<file path="src/rtl/wptr_full_ctrl_if.sv">
// Write-side bus of the async FIFO pointer controller: the producer request, the
// synchronized read pointer, and everything the controller reports back.
interface wptr_full_ctrl_if #(
    parameter int unsigned ADDR_WIDTH = 9
);
    localparam int unsigned PW = ADDR_WIDTH + 1;

    logic            w_en;
    logic            ovf_clr;
    logic [PW-1:0]   rptr_gray_sync;
    logic [PW-1:0]   wptr;
    logic [PW-1:0]   wptr_gray;
    logic [ADDR_WIDTH-1:0] waddr;
    logic            mem_we;
    logic            f_full;
    logic            f_afull;
    logic [PW-1:0]   w_level;
    logic            overflow;

    // Producer / read-pointer synchronizer side
    modport master (
        output w_en, ovf_clr, rptr_gray_sync,
        input  wptr, wptr_gray, waddr, mem_we, f_full, f_afull, w_level, overflow
    );

    // Controller side
    modport slave (
        input  w_en, ovf_clr, rptr_gray_sync,
        output wptr, wptr_gray, waddr, mem_we, f_full, f_afull, w_level, overflow
    );
endinterface

</file>
<file path="src/rtl/wptr_full_ctrl.sv">
// Write-domain pointer and full-flag controller for the dual-clock FIFO.
// Keeps a binary write pointer plus a registered Gray copy for the read side, and derives
// full, almost-full, fill level and a sticky overflow flag from the synchronized read pointer.
// Every flag is registered, so rptr_gray_sync never reaches an output combinationally.
module wptr_full_ctrl #(
    parameter int unsigned ADDR_WIDTH   = 9,
    parameter int unsigned AFULL_THRESH = 500
) (
    input logic            w_clk,
    input logic            wrst,
    wptr_full_ctrl_if.slave bus
);
    localparam int unsigned PW = ADDR_WIDTH + 1;

    logic [PW-1:0] wptr_q,  wptr_d;
    logic [PW-1:0] gray_q,  gray_d;
    logic [PW-1:0] level_q, level_d;
    logic          full_q,  full_d;
    logic          afull_q, afull_d;
    logic          ovf_q,   ovf_d;

    logic          accept;
    logic [PW-1:0] rgray;
    logic [PW-1:0] rbin;
    logic [PW-1:0] full_pattern;

    assign rgray = bus.rptr_gray_sync;

    // Gray-to-binary of the synchronized read pointer: XOR prefix from the MSB down
    always_comb begin
        rbin = '0;
        rbin[PW-1] = rgray[PW-1];
        for (int i = int'(PW) - 2; i >= 0; i--) begin
            rbin[i] = rbin[i+1] ^ rgray[i];
        end
    end

    // Write is full when our Gray pointer equals the read pointer with its top two bits inverted
    assign full_pattern = {~rgray[PW-1:PW-2], rgray[PW-3:0]};

    // Next-state: pointer advance, Gray encode, flags and level from the post-write pointer
    always_comb begin
        accept  = bus.w_en & ~full_q;
        wptr_d  = wptr_q + PW'(accept);
        gray_d  = (wptr_d >> 1) ^ wptr_d;
        level_d = wptr_d - rbin;
        full_d  = (gray_d == full_pattern);
        afull_d = (32'(level_d) >= AFULL_THRESH);
        // A rejected write outranks a simultaneous clear
        ovf_d   = (bus.w_en & full_q) | (ovf_q & ~bus.ovf_clr);
    end

    // State registers, asynchronously cleared
    always_ff @(posedge w_clk or posedge wrst) begin
        if (wrst) begin
            wptr_q  <= '0;
            gray_q  <= '0;
            level_q <= '0;
            full_q  <= 1'b0;
            afull_q <= 1'b0;
            ovf_q   <= 1'b0;
        end else begin
            wptr_q  <= wptr_d;
            gray_q  <= gray_d;
            level_q <= level_d;
            full_q  <= full_d;
            afull_q <= afull_d;
            ovf_q   <= ovf_d;
        end
    end

    assign bus.wptr      = wptr_q;
    assign bus.wptr_gray = gray_q;
    assign bus.waddr     = wptr_q[ADDR_WIDTH-1:0];
    assign bus.mem_we    = accept;
    assign bus.f_full    = full_q;
    assign bus.f_afull   = afull_q;
    assign bus.w_level   = level_q;
    assign bus.overflow  = ovf_q;

    // Full implies a level of the whole depth, which always clears the almost-full threshold
    assert property (@(posedge w_clk) disable iff (wrst) full_q |-> afull_q);

endmodule
</file>
<file path="src/flat_wrapper.sv">
// flat-port wrapper written by rule: the top's interface ports become plain ports
module wptr_full_ctrl_flat 
#(
    parameter int unsigned ADDR_WIDTH   = 9,
    parameter int unsigned AFULL_THRESH = 500
)
  (w_clk, wrst, bus_w_en, bus_ovf_clr, bus_rptr_gray_sync, bus_wptr, bus_wptr_gray, bus_waddr, bus_mem_we, bus_f_full, bus_f_afull, bus_w_level, bus_overflow);
  wptr_full_ctrl_if #(.ADDR_WIDTH(ADDR_WIDTH)) bus_i ();
  input logic w_clk;
  input logic wrst;
  input wire logic [$bits(bus_i.w_en)-1:0] bus_w_en;
  input wire logic [$bits(bus_i.ovf_clr)-1:0] bus_ovf_clr;
  input wire logic [$bits(bus_i.rptr_gray_sync)-1:0] bus_rptr_gray_sync;
  output wire logic [$bits(bus_i.wptr)-1:0] bus_wptr;
  output wire logic [$bits(bus_i.wptr_gray)-1:0] bus_wptr_gray;
  output wire logic [$bits(bus_i.waddr)-1:0] bus_waddr;
  output wire logic [$bits(bus_i.mem_we)-1:0] bus_mem_we;
  output wire logic [$bits(bus_i.f_full)-1:0] bus_f_full;
  output wire logic [$bits(bus_i.f_afull)-1:0] bus_f_afull;
  output wire logic [$bits(bus_i.w_level)-1:0] bus_w_level;
  output wire logic [$bits(bus_i.overflow)-1:0] bus_overflow;
  assign bus_i.w_en = bus_w_en;
  assign bus_i.ovf_clr = bus_ovf_clr;
  assign bus_i.rptr_gray_sync = bus_rptr_gray_sync;
  assign bus_wptr = bus_i.wptr;
  assign bus_wptr_gray = bus_i.wptr_gray;
  assign bus_waddr = bus_i.waddr;
  assign bus_mem_we = bus_i.mem_we;
  assign bus_f_full = bus_i.f_full;
  assign bus_f_afull = bus_i.f_afull;
  assign bus_w_level = bus_i.w_level;
  assign bus_overflow = bus_i.overflow;
  wptr_full_ctrl #(.ADDR_WIDTH(ADDR_WIDTH), .AFULL_THRESH(AFULL_THRESH)) u_core (.w_clk(w_clk), .wrst(wrst), .bus(bus_i));
endmodule
</file>
<file path="config.mk">
export PLATFORM = asap7
export DESIGN_NAME = wptr_full_ctrl_flat
export DESIGN_NICKNAME = d
export VERILOG_FILES = /design/src/rtl/wptr_full_ctrl_if.sv /design/src/rtl/wptr_full_ctrl.sv /design/src/flat_wrapper.sv
export SDC_FILE = /design/constraint.sdc
export NUM_CORES = 1
export LEC_CHECK = 0
export BUFFER_PORTS_ARGS = -buffer_cell BUFx4_ASAP7_75t_R
export CAP_MARGIN = 20
export CORE_ASPECT_RATIO = 1.5
export CORE_MARGIN = 1
export CORE_UTILIZATION = 57
export CORNER = TC
export CTS_CLUSTER_SIZE = 14
export DETAILED_ROUTE_END_ITERATION = 8
export GPL_TIMING_DRIVEN = 0
export PLACE_DENSITY = 0.83
export REMOVE_ABC_BUFFERS = 1
export SLEW_MARGIN = 0
export SYNTH_ARGS = -nofsm -noshare
export SYNTH_HDL_FRONTEND = slang
export SYNTH_SLANG_ARGS = --single-unit
</file>
<file path="constraint.sdc">
# times in ps, capacitances in fF
create_clock -name w_clk -period 520 [get_ports w_clk]
set_input_delay 52 -clock w_clk [delete_from_list [all_inputs] [get_ports w_clk]]
set_output_delay 52 -clock w_clk [all_outputs]
set_load 5 [all_outputs]
</file>
; Word-level counts from Yosys, hierarchy flattened
; Index checks and enable logic that the tools add are counted.
[totals]
out_inout_bits = 43
register_bits = 33
[op_classes]
bitwise = 17
n_eq_ne = 1
addsub = 2
order_cmp = 1
[ops]
columns = cell, n
row1 = 10-bit by 1-bit adder with 10-bit output, 1
row2 = 10-bit equality test, 1
row3 = 10-bit by 9-bit greater-or-equal comparator with 1-bit output (second input constant), 1
row4 = 10-bit subtractor, 1
row5 = 9-bit by 10-bit XOR with 10-bit output, 1
row6 = 1-bit XOR, 9
row7 = 1-bit bitwise AND, 3
row8 = 1-bit inverter, 2
row9 = 2-bit inverter, 1
row10 = 1-bit bitwise OR, 1

; Depth between registers and ports, before layout
; Gate-level depths: netlist of run 1.
[logic_depth]
depth_word = 11
depth_mapped = 15
ltp_nobuf = 14

; Worst setup path before layout of run 1
; No wires, ideal clock.
[synth_path]
path_kind = input port to flip-flop
from = in bus_rptr_gray_sync[5]
to = reg u_core.afull_q (netlist: u_core.bus.f_afull)
stages = 14
path_buffers = 1
t_arrival_ps = 473.2
slack_ps = 27.8
path_cell_list = BUFx2 > XNOR2x2 > XNOR2x2 > AOI21x1 > NOR2x1 > XNOR2x2 > FAx1 > AO22x1 > AO21x1 > AO32x1 > OA21x2 > XNOR2x2 > AND4x1 > AO31x2
[synth_between]
elab_chain_len = 8
[synth_rtl]
columns = element, line
row1 = from (decl), flat_wrapper.sv:13  ; input wire logic [$bits(bus_i.rptr_gray_sync)-1:0] bus_rptr_gray_sync;
row2 = 1-bit XOR (*), wptr_full_ctrl.sv:34  ; rbin[i] = rbin[i+1] ^ rgray[i];
row3 = 1-bit XOR (5 in series), wptr_full_ctrl.sv:34
row4 = 10-bit subtractor (*), wptr_full_ctrl.sv:46  ; level_d = wptr_d - rbin;
row5 = net u_core.level_d[6], wptr_full_ctrl.sv:17  ; logic [PW-1:0] level_q, level_d;
row6 = 10-bit by 9-bit greater-or-equal comparator with 1-bit output (*), wptr_full_ctrl.sv:48  ; afull_d = (32'(level_d) >= AFULL_THRESH);
row7 = net u_core.afull_d, wptr_full_ctrl.sv:19  ; logic afull_q, afull_d;
row8 = to (signal assigned), wptr_full_ctrl.sv:67  ; afull_q <= afull_d;
row9 = to (decl), wptr_full_ctrl.sv:19
; The timed path passes the listed nets; every way through them passes the cells marked *.

; Final worst setup path of run 1
[layout_path]
from = reg u_core.wptr_q[4] (netlist: u_core.bus.wptr[4])
to = reg u_core.afull_q (netlist: u_core.bus.f_afull)
[layout_between]
elab_chain_len = 3
[layout_rtl]
columns = element, line
row1 = from (decl), wptr_full_ctrl.sv:15  ; logic [PW-1:0] wptr_q, wptr_d;
row2 = from (signal assigned), wptr_full_ctrl.sv:63  ; wptr_q <= wptr_d;
row3 = 10-bit by 1-bit adder with 10-bit output, wptr_full_ctrl.sv:44  ; wptr_d = wptr_q + PW'(accept);
row4 = 10-bit subtractor, wptr_full_ctrl.sv:46
row5 = net u_core.level_d[7], wptr_full_ctrl.sv:17
row6 = 10-bit by 9-bit greater-or-equal comparator with 1-bit output, wptr_full_ctrl.sv:48
row7 = net u_core.afull_d, wptr_full_ctrl.sv:19
; The timed path passes the listed nets, and every way through them passes these cells.

==> impl_metrics.csv, run 1 <==
group,metric,value,unit
logic_synthesis,yosysMostFrequentCell,"XNOR2x2",
global_route,grt_usage,8.03,%
power,switching_power,0.000334,W
timing,setup_slack,44.4,ps
logic_synthesis,async_reset_ff_share,100,%
logic_synthesis,ys_ff_latch,32,
logic_synthesis,yosys.area.top_type,"DFFASRHQNx1",
logic_synthesis,ys.flop_type,"DFFASRHQNx1",
floorplan,core,64.6,µm²
finish,drive_gt1_share,48.4,%
power,total_power,0.000774,W
finish,area.sequential,12.1,µm²
power,sw_frac_of_total,43.1,%
detailed_routing,totalWireLength,664,µm
logic_synthesis,syn_area_per_cell,0.139,µm²
detailed_routing,vias,2549,
floorplan,num_rows,36,
clock_network,cts-root-buf,"BUFx2",
clock_network,htreeDepth,2,
clock_network,tritoncts,"done",
power,power_density,16600,nW/µm²
clock_network,clock_path_buffers,2,
clock_network,numCtsBuffers,5,
detailed_routing,viasPerCell,6.00,
finish,postLayoutCoreUtil,72.3,%
critical_path,path_class,"flip-flop to flip-flop",
timing,min_period,476,ps
critical_path,crit_fanout,7,
floorplan,start_util,59.0,%
logic_synthesis,seq_area_frac_synth,31.8,%
logic_synthesis,netlist_instances,275,
critical_path,worst_path_most_repeated_cell,"OA211x2",
worst_hold_path,hp-start,"bus_ovf_clr",
clock_network,cts.clk_slew.worst_paths,31,ps
place,place.port_buffers,56,
power,p_comb_share,74.0,%
critical_path,cp-start-kind,"flip-flop",
critical_path,critPathRequiredTime,570,ps
clock_network,clock_latency,51,ps
clock_network,cts_resized,0,
timing,hold_violations,0,
logic_synthesis,synth.distinct_cells,41,
timing,slew_headroom,18.6,%
timing,clock_skew,5.81,ps
finish,fillCellCount,328,
place,dpl.hpwl,566,µm
timing,fin_crit_sh,91.5,%
timing,tns,0,ps
detailed_routing,drt_iter0_markers,20,
global_route,grt_pass1_vias,2454,
global_route,grt_first_pass_wirelength,1090,µm
timing,maxSlewViolCount,0,
global_route,grt_max_degree,33,
power,irDropWorstVdd,0.00331,V
timing,max_freq,2.10,GHz
critical_path,worstPathCellList,"OR2x2 -> OR5x2 -> OR3x1 -> AO21x2 -> AND2x4 -> OA211x2 -> OA211x2 -> OR4x2 -> AND4x1 -> AO31x2",
run_status,outcome,"completed",
flow_run,maxCapViolCount,0,
floorplan,die_w,8.68,µm
place,gp_congestion,0.493,
critical_path,r2r-start,"u_core.bus.wptr[4]",
power,p_leak,31.9,nW
finish,n_antenna_cell,0,
power,internal-power,0.000441,W
detailed_routing,drt_pass1_iterations,2,
timing,rsz0062_at_grt,"false",
clock_network,cts_setup_buffers,0,
critical_path,cpPeakStageDelay,87,ps
logic_synthesis,yosys-top-cells-count,"XNOR2x2 (47), INVx1 (44), DFFASRHQNx1 (32)",
finish,multi_input_area,22.3,µm²
power,pwr-share-seq,20.0,%
timing,worstMarginPinSlew,261,ps
finish,area_growth,22.5,%
finish,fin_nets,368,
logic_synthesis,ys_top_cells_by_area,"DFFASRHQNx1 (32%), XNOR2x2 (20%), INVx1 (5.1%)",
timing,setup_viol,0,
logic_synthesis,yosys_warnings,1,
global_route,grt_overflow_total,0,
floorplan,top_level_ports,57,
detailed_routing,antenna_left,0,
floorplan,dieArea,104,µm²
detailed_routing,wl_per_cell,1.56,µm
place,dp_slack,0.0229,ps
critical_path,cp_slowest_cell,"DFFASRHQNx1",
logic_synthesis,yosysTopAreaCellShare,31.8,%
critical_path,critPathCaptureType,"flip-flop",
logic_synthesis,netlist_area,38.1,µm²
detailed_routing,drc,0,
floorplan,die-height,12.0,µm
clock_network,cts.sinks,32,
critical_path,startpoint,"u_core.bus.wptr[4]",
power,clockPowerShare,6.0,%
critical_path,arrival,525,ps
clock_network,cts_hold_buf,0,
worst_hold_path,hp-class,"primary input to flip-flop",
## layout make-up
cell class,instances,area share (%)
sequential,32,26.0
timing repair buffer,56,12.2
clock buffer,7,1.53
tap,72,4.50
tie,32,3.00
multi-input combinational,177,47.8
inverter,49,4.90
## flip-flops by register name (all words and copies together), names as in the netlist
register and cells:
u_core.bus.w_level 10, u_core.bus.overflow 1, u_core.bus.f_full 1, u_core.bus.wptr 9, u_core.bus.f_afull 1, u_core.bus.wptr_gray 10
## power groups by stage
stage          clock network [W]  logic [W]  registers [W]
2_1_floorplan                  0   0.000458       0.000155
3_3_place_gp                   0   0.000570       0.000157
3_5_place_dp                   0   0.000575       0.000158
4_1_cts                0.0000464   0.000576       0.000155
5_1_grt                0.0000488   0.000596       0.000157
6_report               0.0000462   0.000573       0.000155
## cell families (layout without fill, tap and decap cells)
kind of cell / count (synthesis) / after routing / synth area share (%)
AOI/OAI and AO/OA: 44 / 44 / 15.5
xor gates and xnor gates: 53 / 53 / 22.3
adders and majority gates: 3 / 3 / 1.22
buffers and inverters: 65 / 112 / 9.45
DFF: 32 / 32 / 31.8
other: 1 / 32 / 0.115
and+or+nand+nor: 77 / 77 / 19.5
## critical path, delay by kind of cell (launching register included)
kind / cells / cell delay (ps)
flip-flops: 1 / 87
AND/OR/NAND/NOR: 6 / 252
AO/OA/AOI/OAI: 4 / 133
## final timing paths
path / end / slack (ps) / depth (start not counted)
max: u_core.bus.f_afull / 44 / 10
min: u_core.bus.overflow / 31 / 3
max reg2reg: u_core.bus.f_afull / 44 / 10
min reg2reg: u_core.bus.overflow / 69 / 2
max in group asynchronous: u_core.bus.wptr_gray[1] / 404 / 2
min in group asynchronous: u_core.bus.wptr[7] / 70 / 2
## cell usage in the layout (no fill, tap or decap), types with 2 or more instances in the layout
master,count
BUFx4,56
XNOR2x2,47
INVx1,44
DFFASRHQNx1,32
TIEHIx1,32
AND2x2,17
NAND2x1,12
NOR2x1,10
AOI21x1,7
OR2x2,6
OR3x1,6
OA21x2,6
AND3x1,6
AO21x1,6
XOR2x2,5
OA22x2,5
AND4x1,5
BUFx2,5
OAI21x1,4
AO31x2,4
AOI221x1,4
NAND3x1,3
OA211x2,3
INVx2,2
NAND2x2,2
INVx4,2
OR5x1,2
OR4x1,2
AND5x1,2
MAJx2,2
AO22x1,2
BUFx8,2
## metrics by stage
step	cell area [µm²]	instances	hold WS, ps
after detailed placement	46.0	418	69.9
after CTS	46.7	425	30.1
after floorplan	38.1	290	60.5
after global routing	46.7	425	27.7
final	46.7	425	31.3
after global placement	46.0	418	68.5
## layer usage
layer | up-vias | GRT usage, % | wire (µm)
M1 | 998 | - | -
M2 | 1381 | 15.2 | 214
M3 | 131 | 17.9 | 351
M4 | 39 | 1.80 | 55
M5 | 0 | 4.00 | 43
M6 | 0 | 0 | 0
M7 | - | 0 | 0
(Power assumes the default switching activity.)
==> run 2: changes to the inputs <==
--- a/config.mk
+++ b/config.mk
@@ -7,7 +7,6 @@
 export LEC_CHECK = 0
 export BUFFER_PORTS_ARGS = -buffer_cell BUFx4_ASAP7_75t_R
 export CAP_MARGIN = 20
-export CORE_ASPECT_RATIO = 1.5
 export CORE_MARGIN = 1
 export CORE_UTILIZATION = 57
 export CORNER = TC
@@ -15,6 +14,7 @@
 export DETAILED_ROUTE_END_ITERATION = 8
 export GPL_TIMING_DRIVEN = 0
 export PLACE_DENSITY = 0.83
+export RECOVER_POWER = 50
 export REMOVE_ABC_BUFFERS = 1
 export SLEW_MARGIN = 0
 export SYNTH_ARGS = -nofsm -noshare
==> run 2 against run 1 <==
Sequential power about the same. Wire length unchanged. Global-route usage up 0.18 points. Power up 0.17%. Clock power about the same. Clock skew about the same. Critical path depth unchanged. Count of clock-buffer cells in the layout unchanged. Design area down 1.0%. First-iteration DRC count rose to 3.1 times the previous value. Register-to-register slack worse by 3 ps. Critical endpoint unchanged. Largest power group unchanged.
==> impl_metrics.csv, run 2 (synthesis gave the netlist of run 1 again) <==
group,metric,value,unit
critical_path,crit_fanout,7,
clock_network,cts_hold_buf,0,
place,dp_cells,404,
power,total_power,0.000776,W
critical_path,critPathRequiredTime,569,ps
clock_network,cts.sinks,32,
detailed_routing,vias,2615,
timing,worstMarginPinSlew,259,ps
finish,drive_gt1_share,48.3,%
global_route,grt_overflow_total,0,
finish,mostFrequentLayoutCells,"BUFx4 (56), XNOR2x2 (47), INVx1 (44)",
critical_path,critPathCaptureType,"flip-flop",
global_route,grt_pass1_vias,2355,
detailed_routing,drt_pass1_iterations,3,
global_route,grt_usage,8.20,%
critical_path,cp-start-kind,"flip-flop",
place,dpl.hpwl,559,µm
global_route,grt_first_pass_wirelength,1080,µm
timing,slew_headroom,19.1,%
timing,hold_violations,0,
flow_run,maxCapViolCount,0,
clock_network,tritoncts,"done",
floorplan,die_w,10.2,µm
timing,maxSlewViolCount,0,
finish,fin_nets,368,
finish,layout_commonest_cell,"BUFx4",
finish,postLayoutCoreUtil,72.9,%
floorplan,top_level_ports,57,
timing,max_freq,2.09,GHz
clock_network,numCtsBuffers,5,
power,irDropWorstVdd,0.00389,V
global_route,m3_usage,15.5,%
global_route,globalRoutem2Util,19.3,%
worst_hold_path,hp-class,"primary input to flip-flop",
floorplan,die-height,10.2,µm
detailed_routing,antenna_left,0,
timing,fin_crit_sh,92.0,%
timing,rsz0062_at_grt,"false",
floorplan,start_util,60.1,%
power,p_leak,31.9,nW
global_route,grtUsagem4,1.89,%
critical_path,path_class,"flip-flop to flip-flop",
clock_network,htreeDepth,2,
clock_network,cts_setup_buffers,0,
finish,area_growth,21.3,%
finish,n_antenna_cell,0,
clock_network,clock_latency,52,ps
clock_network,cts_resized,0,
finish,final_cell_count_no_fill,412,
floorplan,dieArea,104,µm²
clock_network,cts.clk_slew.worst_paths,31,ps
place,gp_congestion,0.539,
global_route,grt.busiest_layer,"M2",
detailed_routing,viasPerCell,6.35,
timing,clock_skew,5.79,ps
critical_path,arrival,527,ps
floorplan,core,63.4,µm²
detailed_routing,drc,0,
run_status,outcome,"completed",
timing,min_period,478,ps
timing,setup_viol,0,
floorplan,num_rows,29,
clock_network,cts-root-buf,"BUFx2",
global_route,grt_max_degree,33,
clock_network,clock_path_buffers,2,
detailed_routing,wl_per_cell,1.61,µm
detailed_routing,drt_iter0_markers,62,
place,place.port_buffers,56,
detailed_routing,totalWireLength,664,µm
power,power_density,16800,nW/µm²
## run 2: where the power goes
part / internal (W) / switching, W
sequential: 0.000130 / 0.0000242
clock: 0.0000205 / 0.0000255
combinational: 0.000288 / 0.000288
## run 2: final cells by class
type	instances	area, µm²
fill	327	17.2
timing repair buffer	56	5.72
sequential	32	12.1
clock buffer	7	0.642
clock inverter	1	0.0729
inverter	49	2.29
tie	32	1.40
multi-input combinational	177	22.3
tap	58	1.69
## run 2: worst paths after layout
kind | startpoint | end | slack (ps) | cells after the start
max | u_core.bus.wptr[2] | u_core.bus.f_afull | 42 | 10
min | bus_ovf_clr | u_core.bus.overflow | 29 | 3
max reg2reg | u_core.bus.wptr[2] | u_core.bus.f_afull | 42 | 10
min reg2reg | u_core.bus.overflow | u_core.bus.overflow | 68 | 2
max in group asynchronous | wrst | u_core.bus.wptr_gray[0] | 406 | 2
min in group asynchronous | wrst | u_core.bus.wptr_gray[9] | 68 | 2
## run 2: through the flow
stage	hold slack (ps)	TNS, ps	worst slack [ps]	cell area (µm²)
after global placement	67.7	0	0.460	45.5
after global routing	26.5	0	31.3	46.2
after detailed placement	69.9	-3.72	-3.72	45.5
after floorplan	60.5	0	53.9	38.1
final	28.6	0	41.6	46.2
after CTS	27.9	0	43.1	46.3
## run 2: worst max-delay path: stages, from the launching register on
cell         delay [ps]
DFFASRHQNx1          84
OR2x2                35
OR5x2                69
OR3x1                57
AO21x2               43
AND2x4               25
OA211x2              38
OA211x2              32
OR4x2                48
AND4x1               21
AO31x2               20
## run 2: layer usage
metal,up-vias,wire length [µm]
M7,-,0
M6,0,0
M5,0,35
M4,37,77
M3,174,318
M2,1406,232
M1,998,-
==> run 3: changes to the inputs <==
--- a/config.mk
+++ b/config.mk
@@ -8,12 +8,12 @@
 export BUFFER_PORTS_ARGS = -buffer_cell BUFx4_ASAP7_75t_R
 export CAP_MARGIN = 20
 export CORE_MARGIN = 1
-export CORE_UTILIZATION = 57
+export CORE_UTILIZATION = 61
 export CORNER = TC
 export CTS_CLUSTER_SIZE = 14
 export DETAILED_ROUTE_END_ITERATION = 8
 export GPL_TIMING_DRIVEN = 0
-export PLACE_DENSITY = 0.83
+export PLACE_DENSITY = 0.88
 export RECOVER_POWER = 50
 export REMOVE_ABC_BUFFERS = 1
 export SLEW_MARGIN = 0
==> constraint.sdc (replaced) <==
# times in ps, capacitances in fF
create_clock -name w_clk -period 615 [get_ports w_clk]
set_input_delay 61.5 -clock w_clk [delete_from_list [all_inputs] [get_ports w_clk]]
set_output_delay 61.5 -clock w_clk [all_outputs]
set_load 5 [all_outputs]
==> run 3 against run 2 <==
Core utilization up 5.1 points. Power shrank 15%. Cell count decreased by 0.73%. Highest routed layer unchanged. Worst setup slack better by 87 ps. Clock power down 15%. Largest power group unchanged. Sequential power decreased by 15%. Wire length up 2.3%. Count of clock-buffer cells in the layout unchanged. Design area shrank 0.13%. Die area is 5.3% lower. Hold slack improved by 12 ps.
==> impl_metrics.csv, run 3 (synthesis gave the netlist of run 1 again) <==
group,metric,value,unit
floorplan,die-height,9.90,µm
clock_network,cts_resized,0,
clock_network,cts-root-buf,"BUFx2",
detailed_routing,drc,0,
critical_path,critPathRequiredTime,648,ps
place,dpl.hpwl,566,µm
floorplan,core,59.2,µm²
timing,maxSlewViolCount,0,
floorplan,top_level_ports,57,
global_route,grt_pass1_vias,2386,
flow_run,maxCapViolCount,0,
finish,drive_gt1_share,48.2,%
power,p_leak,31.9,nW
timing,worstMarginPinSlew,269,ps
timing,clock_skew,6.14,ps
timing,min_period,487,ps
detailed_routing,totalWireLength,679,µm
finish,mostFrequentLayoutCells,"BUFx4 (56), XNOR2x2 (47), INVx1 (44)",
power,power_density,14300,nW/µm²
timing,slew_headroom,15.8,%
finish,n_antenna_cell,0,
critical_path,cp-start-kind,"primary input",
floorplan,num_rows,28,
global_route,grt_usage,8.59,%
timing,max_freq,2.06,GHz
place,placed_cell_area,45.5,µm²
clock_network,numCtsBuffers,5,
detailed_routing,drt_pass1_iterations,3,
floorplan,die_w,9.90,µm
critical_path,arrival,519,ps
clock_network,cts.clk_slew.worst_paths,26,ps
global_route,grt_first_pass_wirelength,1090,µm
timing,rsz0062_at_grt,"false",
clock_network,cts.sinks,32,
global_route,grt_max_degree,33,
clock_network,clock_path_buffers,2,
floorplan,start_util,64.4,%
timing,tns,0,ps
critical_path,critPathCaptureType,"flip-flop",
detailed_routing,wl_per_cell,1.66,µm
detailed_routing,antenna_left,0,
critical_path,path_class,"primary input to flip-flop",
finish,stdcell_area,46.1,µm²
global_route,grt_overflow_total,0,
floorplan,dieArea,98.0,µm²
finish,fin_nets,368,
timing,setup_viol,0,
clock_network,htreeDepth,2,
worst_hold_path,hp-class,"primary input to flip-flop",
clock_network,cts_setup_buffers,0,
timing,fin_crit_sh,79.1,%
finish,area_growth,21.1,%
finish,layout_commonest_cell,"BUFx4",
finish,fillCellCount,299,
clock_network,tritoncts,"done",
detailed_routing,vias,2622,
detailed_routing,drt_iter0_markers,21,
place,gp_congestion,0.552,
timing,hold_violations,0,
critical_path,crit_fanout,6,
place,place.port_buffers,56,
run_status,outcome,"completed",
clock_network,cts_hold_buf,0,
clock_network,clock_latency,52,ps
power,irDropWorstVdd,0.00318,V
detailed_routing,viasPerCell,6.41,
run 3: changes by cell type in the layout (fill, tap and decap cells not counted), sizes merged:
cell / delta
INV: -1
run 3: routing by layer:
| layer | wire length (µm) | track usage [%] | up-vias |
|---|---|---|---|
| M1 | - | - | 997 |
| M2 | 230 | 19.5 | 1403 |
| M3 | 337 | 17.4 | 183 |
| M4 | 76 | 1.69 | 39 |
| M5 | 34 | 3.40 | 0 |
| M6 | 0 | 0 | 0 |
| M7 | 0 | 0 | - |
run 3: layout make-up:
type,instances,area (µm²),share of cell area (%)
Sequential cell,32,12.1,26.3
Tap cell,56,1.63,3.54
Clock buffer,7,0.714,1.55
Inverter,49,2.29,4.96
Timing Repair Buffer,56,5.72,12.4
Tie cell,32,1.40,3.03
Multi-Input combinational cell,177,22.3,48.2
run 3: power by group:
group	leakage, nW	total, W	switching (W)	internal, W
Clock	0.819	0.0000391	0.0000200	0.0000191
Sequential	5.75	0.000131	0.0000212	0.000110
Combinational	25.3	0.000487	0.000244	0.000243
Total	31.9	0.000658	0.000285	0.000372
run 3: worst paths after layout:
path,startpoint,to,slack (ps),cells after the start
min,bus_ovf_clr,u_core.bus.overflow,41,3
max,bus_rptr_gray_sync[5],u_core.bus.f_afull,128,14
max in group asynchronous,wrst,u_core.bus.wptr[0],488,2
min reg2reg,u_core.bus.overflow,u_core.bus.overflow,69,2
max reg2reg,u_core.bus.wptr[2],u_core.bus.f_afull,135,10
min in group asynchronous,wrst,u_core.bus.wptr_gray[8],81,2
run 3: critical path, stage by stage:
cell and delay [ps]:
BUFx4 29, XNOR2x2 32, XNOR2x2 39, AOI21x1 30
NOR2x1 30, XNOR2x2 41, FAx1 28, AO22x1 34
AO21x1 34, AO32x1 35, OA21x2 31, XNOR2x2 33
AND4x1 34, AO31x2 22
run 3: per-stage QoR:
step / instances / utilization [%] / worst slack [ps] / hold slack (ps) / power (W)
after CTS: 409 / 78.1 / 131 / 39.7 / 0.000658
final: 409 / 78.0 / 128 / 40.9 / 0.000658
after detailed placement: 402 / 76.8 / 80.4 / 69.4 / 0.000621
after global placement: 402 / 76.8 / 86.5 / 67.8 / 0.000615
after floorplan: 290 / - / 144 / 70.0 / 0.000518
after global routing: 409 / 78.0 / 122 / 37.3 / 0.000678
